`config.mk`:
```
export PLATFORM = ihp-sg13g2
export DESIGN_NAME = axi_master_v4_read_aligned
export DESIGN_NICKNAME = d
export VERILOG_FILES = /design/src/rtl/axi_pkg.sv /design/src/rtl/axi_burst_split.sv /design/src/rtl/axi_master_v4_read_aligned.sv
export SDC_FILE = /design/constraint.sdc
export NUM_CORES = 1
export LEC_CHECK = 0
export BUFFER_PORTS_ARGS = -buffer_cell sg13g2_buf_1
export CAP_MARGIN = 20
export CORE_UTILIZATION = 45
export CTS_BUF_LIST = sg13g2_buf_4 sg13g2_buf_8
export CTS_CLUSTER_DIAMETER = 100
export DETAILED_ROUTE_END_ITERATION = 6
export PLACE_DENSITY_LB_ADDON = 0.12
export SLEW_MARGIN = 0
export SYNTH_ARGS = -nofsm -noshare
export SYNTH_HDL_FRONTEND = slang
export SYNTH_SLANG_ARGS = --single-unit
export TNS_END_PERCENT = 50
```
`constraint.sdc`:
```
create_clock -name sys_clock -period 5.1 [get_ports sys_clock]
set_clock_uncertainty 0.2 [all_clocks]
set_input_delay 0.765 -clock sys_clock [delete_from_list [all_inputs] [get_ports sys_clock]]
set_output_delay 0.765 -clock sys_clock [all_outputs]
set_load 0.02 [all_outputs]
```
`src/rtl/axi_pkg.sv`:
```
// Shared AXI4 constants and the read-master state encoding.
package axi_pkg;

  localparam logic [1:0] AXI_BURST_INCR  = 2'b01;

  localparam logic [1:0] AXI_RESP_OKAY   = 2'b00;
  localparam logic [1:0] AXI_RESP_EXOKAY = 2'b01;
  localparam logic [1:0] AXI_RESP_SLVERR = 2'b10;
  localparam logic [1:0] AXI_RESP_DECERR = 2'b11;

  localparam int unsigned AXI_4K_BYTES  = 4096;
  localparam int unsigned AXI_MAX_BEATS = 256;

  typedef enum logic [1:0] {
    S_IDLE,
    S_ADDR,
    S_DATA
  } rd_state_e;

endpackage

```
`src/rtl/axi_burst_split.sv`:
```
// Combinational burst-length calculator: min(remaining, 256, beats to next 4 KB page) - 1.
module axi_burst_split
  import axi_pkg::*;
#(
  parameter int unsigned D_POWER = 3
) (
  input  logic [11:0] addr_i,
  input  logic [31:0] beats_i,
  output logic [7:0]  len_o
);

  logic [12:0] to_4k;
  logic [12:0] cap;
  logic [12:0] burst;

  always_comb begin
    to_4k = (13'(AXI_4K_BYTES) - {1'b0, addr_i}) >> D_POWER;
    cap   = (to_4k > 13'(AXI_MAX_BEATS)) ? 13'(AXI_MAX_BEATS) : to_4k;
    burst = (beats_i < {19'b0, cap}) ? beats_i[12:0] : cap;
    // burst is never zero when len_o is consumed; the caller skips empty requests
    len_o = 8'(burst - 13'd1);
  end

endmodule

```
`src/rtl/axi_master_v4_read_aligned.sv`:
```
// AXI4 read master: splits aligned requests into INCR bursts and streams data out in order.
module axi_master_v4_read_aligned
  import axi_pkg::*;
#(
  parameter int unsigned D_POWER = 3,
  parameter int unsigned D_WIDTH = 8 * (1 << D_POWER),
  parameter int unsigned B_WIDTH = 1 << D_POWER
) (
  input  logic               sys_clock,
  input  logic               async_reset,
  input  logic [31:0]        i_addr,
  input  logic [31:0]        i_len,
  input  logic               i_req,
  output logic               or_busy,
  output logic               or_err,
  output logic [D_WIDTH-1:0] or_data,
  output logic               or_valid,
  input  logic               i_ready,
  output logic [31:0]        or_ar_addr,
  output logic [7:0]         or_ar_len,
  output logic [2:0]         o_ar_size,
  output logic [1:0]         o_ar_burst,
  output logic               or_ar_valid,
  input  logic               i_ar_ready,
  input  logic [D_WIDTH-1:0] i_r_data,
  input  logic [1:0]         i_r_resp,
  input  logic               i_r_last,
  input  logic               i_r_valid,
  output logic               o_r_ready
);

  localparam logic [31:0] ADDR_MASK = ~(32'(B_WIDTH) - 32'd1);

  rd_state_e   state_q;
  logic [31:0] r_addr_q;
  logic [31:0] r_beats_q;
  logic [7:0]  beat_cnt_q;
  logic [7:0]  burst_m1;
  logic [31:0] burst_beats;
  logic        r_hs;
  logic        resp_err;

  axi_burst_split #(
    .D_POWER (D_POWER)
  ) u_split (
    .addr_i  (r_addr_q[11:0]),
    .beats_i (r_beats_q),
    .len_o   (burst_m1)
  );

  assign o_ar_size   = 3'(D_POWER);
  assign o_ar_burst  = AXI_BURST_INCR;
  assign o_r_ready   = (state_q == S_DATA) & (~or_valid | i_ready);
  assign r_hs        = i_r_valid & o_r_ready;
  assign resp_err    = (i_r_resp == AXI_RESP_SLVERR) | (i_r_resp == AXI_RESP_DECERR);
  // the registered AR length is the burst being issued, so the step is taken from it
  assign burst_beats = 32'(or_ar_len) + 32'd1;

  always_ff @(posedge sys_clock or negedge async_reset) begin
    if (!async_reset) begin
      state_q     <= S_IDLE;
      r_addr_q    <= '0;
      r_beats_q   <= '0;
      beat_cnt_q  <= '0;
      or_busy     <= 1'b1;
      or_err      <= 1'b0;
      or_data     <= '0;
      or_valid    <= 1'b0;
      or_ar_addr  <= '0;
      or_ar_len   <= '0;
      or_ar_valid <= 1'b0;
    end else begin
      if (or_valid & i_ready & ~r_hs) begin
        or_valid <= 1'b0;
      end
      case (state_q)
        S_IDLE: begin
          if (i_req) begin
            r_addr_q  <= i_addr & ADDR_MASK;
            r_beats_q <= i_len >> D_POWER;
            or_err    <= 1'b0;
            or_busy   <= 1'b1;
            state_q   <= S_ADDR;
          end else if (!or_valid) begin
            or_busy <= 1'b0;
          end
        end
        S_ADDR: begin
          if (r_beats_q == '0) begin
            state_q <= S_IDLE;
          end else if (!or_ar_valid) begin
            or_ar_valid <= 1'b1;
            or_ar_addr  <= r_addr_q;
            or_ar_len   <= burst_m1;
          end else if (i_ar_ready) begin
            or_ar_valid <= 1'b0;
            r_addr_q    <= r_addr_q + (burst_beats << D_POWER);
            r_beats_q   <= r_beats_q - burst_beats;
            beat_cnt_q  <= or_ar_len;
            state_q     <= S_DATA;
          end
        end
        S_DATA: begin
          if (r_hs) begin
            or_data  <= i_r_data;
            or_valid <= 1'b1;
            if (resp_err || (i_r_last != (beat_cnt_q == 8'd0))) begin
              or_err <= 1'b1;
            end
            if (beat_cnt_q == 8'd0) begin
              state_q <= (r_beats_q != '0) ? S_ADDR : S_IDLE;
            end else begin
              beat_cnt_q <= beat_cnt_q - 8'd1;
            end
          end
        end
        default: state_q <= S_IDLE;
      endcase
    end
  end

endmodule

```
==> results of run 1 <==
-- power by group --
part	switching, mW	internal, mW
clock network	0.428	0.713
registers	0.322	2.76
logic	1.42	0.960
total	2.17	4.43
-- layout make-up --
type,count,area [um^2]
timing repair buffer,352,2555
clock inverter,16,87.09
tie,8,58.06
inverter,44,244.9
clock buffer,49,1156
fill,2324,19600
multi-input combinational,750,8350
sequential,176,8622
-- routing by layer --
layer,part of all wire [%],GRT usage (%),vias up
Metal5,0.012,0,-
Metal4,1.8,0,2
Metal3,51,17.33,161
Metal2,47,21.60,4095
Metal1,-,-,4566
-- cells by family after synthesis --
logic type             after synthesis  synth area share, %
AND/OR/NAND/NOR                    401                20.05
multiplexers                       118                11.48
buffers and inverters              163                8.904
flip-flops                         176                46.24
XOR/XNOR                            21                1.635
other                                2              0.07785
AO/OA/AOI/OAI                      210                11.61
-- critical path: cells and delay by family, from the launching register on --
family | cells | cell delay, ns
simple gates | 6 | 1.59
buf+inv | 2 | 0.39
flops | 1 | 0.23
compound gates | 2 | 0.14
-- final timing paths --
check	startpoint	endpoint	slack, ns	cells past startpoint
worst max register to register	r_beats_q[13]	r_beats_q[3]	2.41	10
worst min register to register	beat_cnt_q[7]	beat_cnt_q[7]	0.08	1
min in group asynchronous	async_reset	or_ar_addr[15]	0.67	1
max in group asynchronous	async_reset	beat_cnt_q[5]	3.05	5
worst max-delay path	r_beats_q[13]	r_beats_q[3]	2.41	10
worst min-delay path	beat_cnt_q[7]	beat_cnt_q[7]	0.08	1
-- synthesized netlist by cell type (3+ instances only) --
cell type / count / area (um^2)
buf_8: 23 / 542.5
inv_2: 3 / 21.77
dfrbpq_1: 176 / 8622
and4_1: 6 / 87.09
or2_1: 15 / 136.1
buf_4: 14 / 203.2
a22oi_1: 51 / 553.3
and2_1: 23 / 208.7
a21o_1: 18 / 228.6
nor3_1: 29 / 263.1
buf_2: 20 / 181.4
mux2_1: 118 / 2141
o21ai_1: 82 / 743.9
nand3_1: 60 / 544.3
and3_1: 8 / 101.6
or3_1: 11 / 139.7
xnor2_1: 19 / 275.8
nor4_1: 14 / 152.4
a21oi_1: 40 / 362.9
nand2_1: 87 / 631.4
nand3b_1: 16 / 203.2
buf_1: 61 / 442.7
nor2_1: 54 / 391.9
or4_1: 14 / 203.2
a221oi_1: 17 / 246.8
nand2b_1: 18 / 163.3
inv_1: 41 / 223.2
nand4_1: 26 / 283.0
nor2b_1: 12 / 108.9
-- through the flow --
step / utilization (%) / instances
floorplan: - / 1097
global placement: 48.75 / 1330
detailed placement: 48.75 / 1330
CTS: 51.80 / 1395
global route: 51.80 / 1395
finish: 51.80 / 1395
-- state kept, by name, summed over array words and instances (netlist names), 2 cells and up --
| signal | count |
|---|---|
| or_data | 64 |
| or_ar_len | 8 |
| or_ar_addr | 29 |
| r_beats_q | 32 |
| r_addr_q | 29 |
| beat_cnt_q | 8 |
| state_q | 2 |
==> run summary, run 1 <==
violated checks: max-fanout violations
Synth Flop Type: dfrbpq_1
most frequent cells in the layout: buf_1 (352), dfrbpq_1 (176), mux2_1 (118)
critical path required time: 5.07 ns
DIE WIDTH: 238.6 um
FMAX: 371.3 MHz
worst slew pin tran: 0.7869 ns
Mapped Cells: 1091
max cap viols: 0
Place WS: 2.383 ns
maximum VDD drop: 4.466 mV
initial antenna violation count: 0
max-fanout violation count: 1
synthesized area per cell: 17.09 um^2
most common cell after layout, fill and taps aside: buf_1
RSZ-0062 raised after global routing: no
critical path class: flip-flop to flip-flop
CP Launch Type: flip-flop
GRT overflow: 0
setup TNS: 0 ns
Slowest Stage Delay on Critical Path: 0.29 ns
Ports: 251
Vias/cell: 6.325
vias in the first global route: 9237
critical path's slowest cell: and4_1
drt total wl: 41730 um
largest net degree at the start of global routing: 17
Root Buffer: buf_8
YS warnings: 1
die area: 0.05691 mm^2
kind of end point of the critical path: flip-flop
# Taps: 0
Yosys reg bits: 176
Critical Path AT: 2.67 ns
CP Max Fanout: 8
share of layout cells above drive strength 1: 4.444%
clock slew at reported path FFs: 0.03 ns
maximum clock insertion buffer count: 3
run status: complete, but fails checks
DRT Pass-1 Iters: 5
post-synthesis sequential area ratio: 46.24%
diodes inserted: 0
drt initial violations: 474
die height: 238.6 um
area grow syn2layout: 13.01%
max-slew violations: 0
Tmin final: 2.693 ns
hold buffers post-CTS: 0
total CTS buffers: 49
Min Hold Slack: 0.08412 ns
Max H-tree Level: 5
Setup-failing EPs final: 0
GR Util All Layers: 9.644%
# resized after CTS: 0
post-CTS setup buffers: 0
Netlist Area Pre-Place: 0.01865 mm^2
via count: 8824
Metal3 WL: 21330 um
I/O Buffers: 235
cells along the critical path: or4_1 -> or4_1 -> nor4_2 -> and4_1 -> or2_1 -> nand2_2 -> buf_1 -> buf_1 -> o21ai_1 -> a22oi_1
gpl congestion: 0.5951
leakage power: 1337 nW
final worst setup slack: 2.407 ns
Power Density: 313.3 mW/mm^2
Worst-Skew Late Latency: 0.31 ns
placed cell areas: 0.01983 mm^2
HP Class: flip-flop to flip-flop
CORE AREA: 0.04068 mm^2
final hold vios: 0
Rel. slew slack: 68.62%
DRC Markers: 0
first-pass GRT wire length: 64480 um
final instance area: 0.02107 mm^2
CTS sink cnt: 176
Routed WL per cell: 29.91 um
Initial Util: 45.84%
total power draw: 6.603 mW
WL Metal4: 766 um
DRT Metal2 WL: 19630 um
Detailed Place HPWL: 32910 um
fin nets: 1518
Final period util: 52.81%
Final ANT Viol Nets: 0
CTS tree: done
post-synth cell types: 41
row cnt: 53
No activity file was read; power rests on OpenSTA's default activity.
==> run 2: changes to the inputs <==
Settings changed: ABC_AREA set to 1.
Clock period 5.1 ns to 2.81 ns, I/O delays scaled along.
==> run 2 against run 1 <==
The run still ends with max-fanout violations unresolved; wire length fell by 12%; flip-flop and latch count did not move; synthesized cell count fell by 5.9%; total power rose by 92%; setup slack got worse by 2.3 ns; via count fell by 9.5%; die area fell by 9.7%; non-clock buffer count rose by 12; clock power rose by 80%.
==> run summary, run 2 <==
Critical Path AT: 2.66 ns
max-fanout violation count: 1
Synth area leader: dfrbpq_1
top post-synthesis cells by count: dfrbpq_1 (176), nand2_1 (140), nor2_1 (96)
first-pass GRT wire length: 55790 um
P_int: 8.394 mW
Final ANT Viol Nets: 0
vias in the first global route: 8362
Ports: 251
drt total wl: 36810 um
largest reg by FF count: or_data
post-synthesis sequential area ratio: 52.17%
Net Switching: 4.273 mW
Initial Util: 45.78%
die area: 0.05137 mm^2
clock slew at reported path FFs: 0.03 ns
path depth of the worst reg2reg path: 24
CORE AREA: 0.03611 mm^2
CTS sink cnt: 176
worst reg2reg endpoint: r_addr_q[31]
final hold vios: 0
critical path class: flip-flop to flip-flop
Detailed Place HPWL: 29430 um
Vias/cell: 5.683
Setup-failing EPs final: 0
DRT Pass-1 Iters: 4
fin nets: 1529
worst slew pin tran: 0.2964 ns
die height: 226.7 um
Area contributors post-synth: dfrbpq_1 (52%), mux2_1 (7.9%), nand2_1 (6.1%)
Yosys reg bits: 176
GRT overflow: 0
initial antenna violation count: 0
Max H-tree Level: 5
hold buffers post-CTS: 0
Root Buffer: buf_8
max reg flops: 64
combinational share of power: 39.1%
Power Density: 629.8 mW/mm^2
Routed WL per cell: 26.18 um
CTS tree: done
most frequent cells in the layout: buf_1 (343), dfrbpq_1 (174), nand2_1 (137)
Hold Path Cell Cnt: 2
Worst R2R Start: or_ar_len[2]
drt initial violations: 366
RSZ-0062 raised after global routing: yes
Synth Flop Type: dfrbpq_1
post-synth cell types: 33
leakage power: 1107 nW
Final period util: 95.25%
max cap viols: 0
row cnt: 50
final worst setup slack: 0.1336 ns
post-synth top area share: 52.17%
gpl congestion: 0.5178
switching share of total power: 33.73%
Seq pwr share: 44.7%
r2r setup slk: 0.13 ns
violated checks: max-fanout violations
Place WS: 0.004277 ns
share of layout cells above drive strength 1: 8.677%
Setup crit end: r_addr_q[31]
max-slew violations: 0
kind of end point of the critical path: flip-flop
most common cell after layout, fill and taps aside: buf_1
synthesized area per cell: 16.09 um^2
run status: complete, but fails checks
clock power share: 16.2%
maximum VDD drop: 24.53 mV
largest registers: or_data: 64 flops, r_beats_q: 32 flops
DRC Markers: 0
DIE WIDTH: 226.7 um
via count: 7990
diodes inserted: 0
# Taps: 0
critical path required time: 2.80 ns
FMAX: 373.6 MHz
GR Util All Layers: 9.324%
HP Class: primary input to flip-flop
CP Max Fanout: 4
CP Launch Type: flip-flop
Netlist Area Pre-Place: 0.01653 mm^2
maximum clock insertion buffer count: 3
I/O Buffers: 235
most frequent cell after synthesis: dfrbpq_1
Worst setup startpoint: or_ar_len[2]
Rel. slew slack: 88.18%
total power draw: 12.67 mW
total CTS buffers: 49
Worst-Skew Late Latency: 0.31 ns
Tmin final: 2.676 ns
area grow syn2layout: 21.69%
Mapped Cells: 1027
YS warnings: 1
largest net degree at the start of global routing: 17
[run 2: layout make-up]
class / instances / area, um^2
Fill cell: 2030 / 15990
Sequential cell: 176 / 8626
Multi-Input combinational cell: 693 / 6913
Timing Repair Buffer: 364 / 2718
Clock buffer: 49 / 1156
Inverter: 100 / 557.0
Clock inverter: 16 / 87.09
Tie cell: 8 / 58.06
[run 2: critical path, cell delays in order (launching register included)]
cell and delay [ns]:
dfrbpq_1 0.21, nand3_1 0.10, buf_4 0.11, nor2_2 0.07, nand2_2 0.07, nor2_2 0.08
nand2_2 0.06, xnor2_1 0.15, buf_1 0.10, nand2_2 0.04, nand2_2 0.05, inv_2 0.03
nand3_1 0.10, nand2_2 0.07, nand4_1 0.15, nor3_2 0.19, nand4_1 0.14, buf_4 0.12
nor2_2 0.09, nand2_2 0.09, nor2_2 0.09, nand4_1 0.10, nand3_1 0.06, nand2_1 0.05
nand2_1 0.03
[run 2: power by group through the flow]
| stage | clock network (mW) | logic [mW] | registers (mW) |
|---|---|---|---|
| floorplan | 0 | 3.01 | 5.98 |
| CTS | 2.08 | 4.86 | 5.67 |
| global route | 2.19 | 5.54 | 5.78 |
| finish | 2.05 | 4.95 | 5.67 |
| global placement | 0 | 4.79 | 5.67 |
| detailed placement | 0 | 4.83 | 5.70 |
[run 2: timing repair]
item                                    in CTS  in global routing
endpoints found under the setup margin       2                 25
setup buffers                                1                 21
resized for setup                            0                 16
pin swaps                                    1                 15
[run 2: logic make-up after synthesis]
group / Yosys count / share of synthesized area (%)
other: 2 / 0.08782
DFF: 176 / 52.17
xor gates and xnor gates: 24 / 2.108
buffers and inverters: 156 / 6.213
and+or+nand+nor: 385 / 19.20
muxes: 72 / 7.904
AOI/OAI and AO/OA: 212 / 12.32
[run 2: worst min path at each step]
stage                   from            end  slack [ns]
2_1_floorplan        or_busy        or_busy        0.07
3_3_place_gp   beat_cnt_q[6]  beat_cnt_q[6]        0.08
3_5_place_dp          or_err         or_err        0.09
4_1_cts              i_ready       or_valid        0.07
5_1_grt              i_ready       or_valid        0.03
6_report             i_ready       or_valid        0.07
[run 2: per-stage QoR]
step | hold slack, ns | cells | util, % | setup TNS (ns) | instance area (um^2)
global placement | 0.08393 | 1319 | 51.63 | 0 | 18640
global route | 0.02781 | 1406 | 55.71 | -0.3273 | 20110
floorplan | 0.06697 | 1033 | - | 0 | 16570
finish | 0.07477 | 1406 | 55.71 | 0 | 20110
CTS | 0.06550 | 1385 | 55.12 | 0 | 19900
detailed placement | 0.08650 | 1319 | 51.63 | 0 | 18640
[run 2: layer usage]
layer	up-vias	track usage, %	wire length [um]
Metal2	3633	22.60	19590
Metal3	56	15.40	16960
Metal4	0	0	264
Metal5	-	0	0
Metal1	4301	-	-
==> run 3: changes to the inputs <==
Settings changed: BUFFER_PORTS_ARGS -buffer_cell sg13g2_buf_1 to -buffer_cell sg13g2_buf_2.
==> run 3 against run 2 <==
The flow still finishes with violations (max-fanout violations); die area unchanged; via count up 1.4%; wire length up 2.0%; largest power group unchanged; count of clock-buffer cells in the layout unchanged; critical path type unchanged; fmax down 0.20%.
==> run summary, run 3 (synthesis results as in run 2) <==
top cell family by delay on the critical path: simple AND/OR/NAND/NOR gates
Vias/cell: 5.663
final hold vios: 0
CORE AREA: 0.03611 mm^2
run status: complete, but fails checks
largest registers: or_data: 64 flops, r_beats_q: 32 flops
GR Util All Layers: 9.518%
fillers: 2002
HP Class: primary input to flip-flop
Slowest Stage Delay on Critical Path: 0.21 ns
total CTS buffers: 49
fin nets: 1553
final worst setup slack: 0.1282 ns
DRC Markers: 0
Rel. slew slack: 83.52%
Worst R2R Start: or_ar_len[0]
Critical Path AT: 2.67 ns
Power Density: 625.4 mW/mm^2
die height: 226.7 um
Final ANT Viol Nets: 0
Hold Startpoint: i_ready
Ports: 251
Tmin final: 2.682 ns
CP Buf/Inv Count: 4
drt total wl: 37550 um
FMAX: 372.9 MHz
CP Launch Type: flip-flop
most common cell after layout, fill and taps aside: buf_2
RSZ-0062 raised after global routing: yes
max-slew violations: 0
Hold Path Cell Cnt: 2
Min Hold Slack: 0.07215 ns
r2r setup slk: 0.13 ns
Hold EP: or_valid
setup TNS: 0 ns
largest reg by FF count: or_data
initial antenna violation count: 0
GRT overflow: 0
max cap viols: 0
final cell count without fillers: 1430
row cnt: 50
crit-path most repeated cell: nand2_2
Setup-failing EPs final: 0
share of layout cells above drive strength 1: 25.24%
violated checks: max-fanout violations
worst reg2reg endpoint: r_addr_q[31]
max-fanout violation count: 1
CTS sink cnt: 176
Place WS: 0.05246 ns
kind of end point of the critical path: flip-flop
Root Buffer: buf_8
Routed WL per cell: 26.26 um
Max H-tree Level: 5
die area: 0.05137 mm^2
DIE WIDTH: 226.7 um
CTS tree: done
CP Max Fanout: 4
diodes inserted: 0
hold buffers post-CTS: 0
final core area utilization: 57.51%
maximum clock insertion buffer count: 3
critical path class: flip-flop to flip-flop
critical path's slowest cell: dfrbpq_2
area grow syn2layout: 25.62%
clock slew at reported path FFs: 0.03 ns
vias in the first global route: 8440
Initial Util: 45.78%
largest net degree at the start of global routing: 17
drt initial violations: 398
max reg flops: 64
leakage power: 1081 nW
via count: 8098
cells along the critical path: nand3_1 -> buf_2 -> nor2_2 -> nand2_2 -> nor2_2 -> nand2_2 -> xnor2_1 -> buf_2 -> nand2_2 -> nand2_2 -> inv_2 -> nand3_1 -> nand2_2 -> nand4_1 -> nor3_2 -> nand4_1 -> buf_4 -> nor3_2 -> nand4_1 -> nand2_1 -> nand3_1 -> nand2_1 -> nand2_1
Final period util: 95.44%
Worst-Skew Late Latency: 0.30 ns
maximum VDD drop: 12.37 mV
most frequent cells in the layout: buf_2 (248), dfrbpq_1 (173), nand2_1 (136)
Detailed Place HPWL: 29900 um
worst slew pin tran: 0.4132 ns
dpl cells: 1324
gpl congestion: 0.5224
critical path required time: 2.80 ns
DRT Pass-1 Iters: 4
first-pass GRT wire length: 56980 um
# Taps: 0
path depth of the worst reg2reg path: 23
I/O Buffers: 235
[run 3: per-layer routing]
layer | GRT usage, % | vias up | routed length [um]
Metal2 | 23.25 | 3663 | 19960
Metal4 | 0 | 0 | 663
Metal5 | 0 | - | 0
Metal3 | 15.58 | 80 | 16930
Metal1 | - | 4355 | -
[run 3: report_power, final]
part / internal (mW) / switching, mW
sequential: 5.17 / 0.513
clock: 1.29 / 0.748
combinational: 2.19 / 3.07
total: 8.66 / 4.33
[run 3: how the worst max path moves through the flow]
| stage | start | to | slack, ns | cells past startpoint |
|---|---|---|---|---|
| after floorplan | or_ar_len[0] | r_addr_q[31] | 0.19 | 23 |
| after global placement | or_ar_len[1] | r_addr_q[31] | 0.08 | 23 |
| after detailed placement | or_ar_len[1] | r_addr_q[31] | 0.05 | 23 |
| after CTS | or_ar_len[1] | r_beats_q[31] | 0.05 | 21 |
| after global routing | or_ar_len[0] | r_addr_q[31] | -0.12 | 23 |
| final | or_ar_len[0] | r_addr_q[31] | 0.13 | 23 |
[run 3: repair_timing]
action                     CTS  global route
pin swaps                    1            21
setup buffers                1            40
gates resized for setup      0            20
setup endpoints to repair    1            33
gates cloned                 0             0
[run 3: metrics by stage]
step	instance area [um^2]	total power [mW]
2_1_floorplan	16570	8.986
3_3_place_gp	19140	10.72
3_5_place_dp	19140	10.78
4_1_cts	20400	12.86
5_1_grt	20760	13.82
6_report	20760	12.99
[run 3: layout make-up]
type / count / area, um^2 / share of cell area, %
timing repair buffer: 388 / 3364 / 16.20
sequential: 176 / 8627 / 41.55
clock inverter: 16 / 87.09 / 0.4194
tie: 8 / 58.06 / 0.2796
inverter: 100 / 557.0 / 2.683
clock buffer: 49 / 1156 / 5.566
multi-input combinational: 693 / 6915 / 33.30
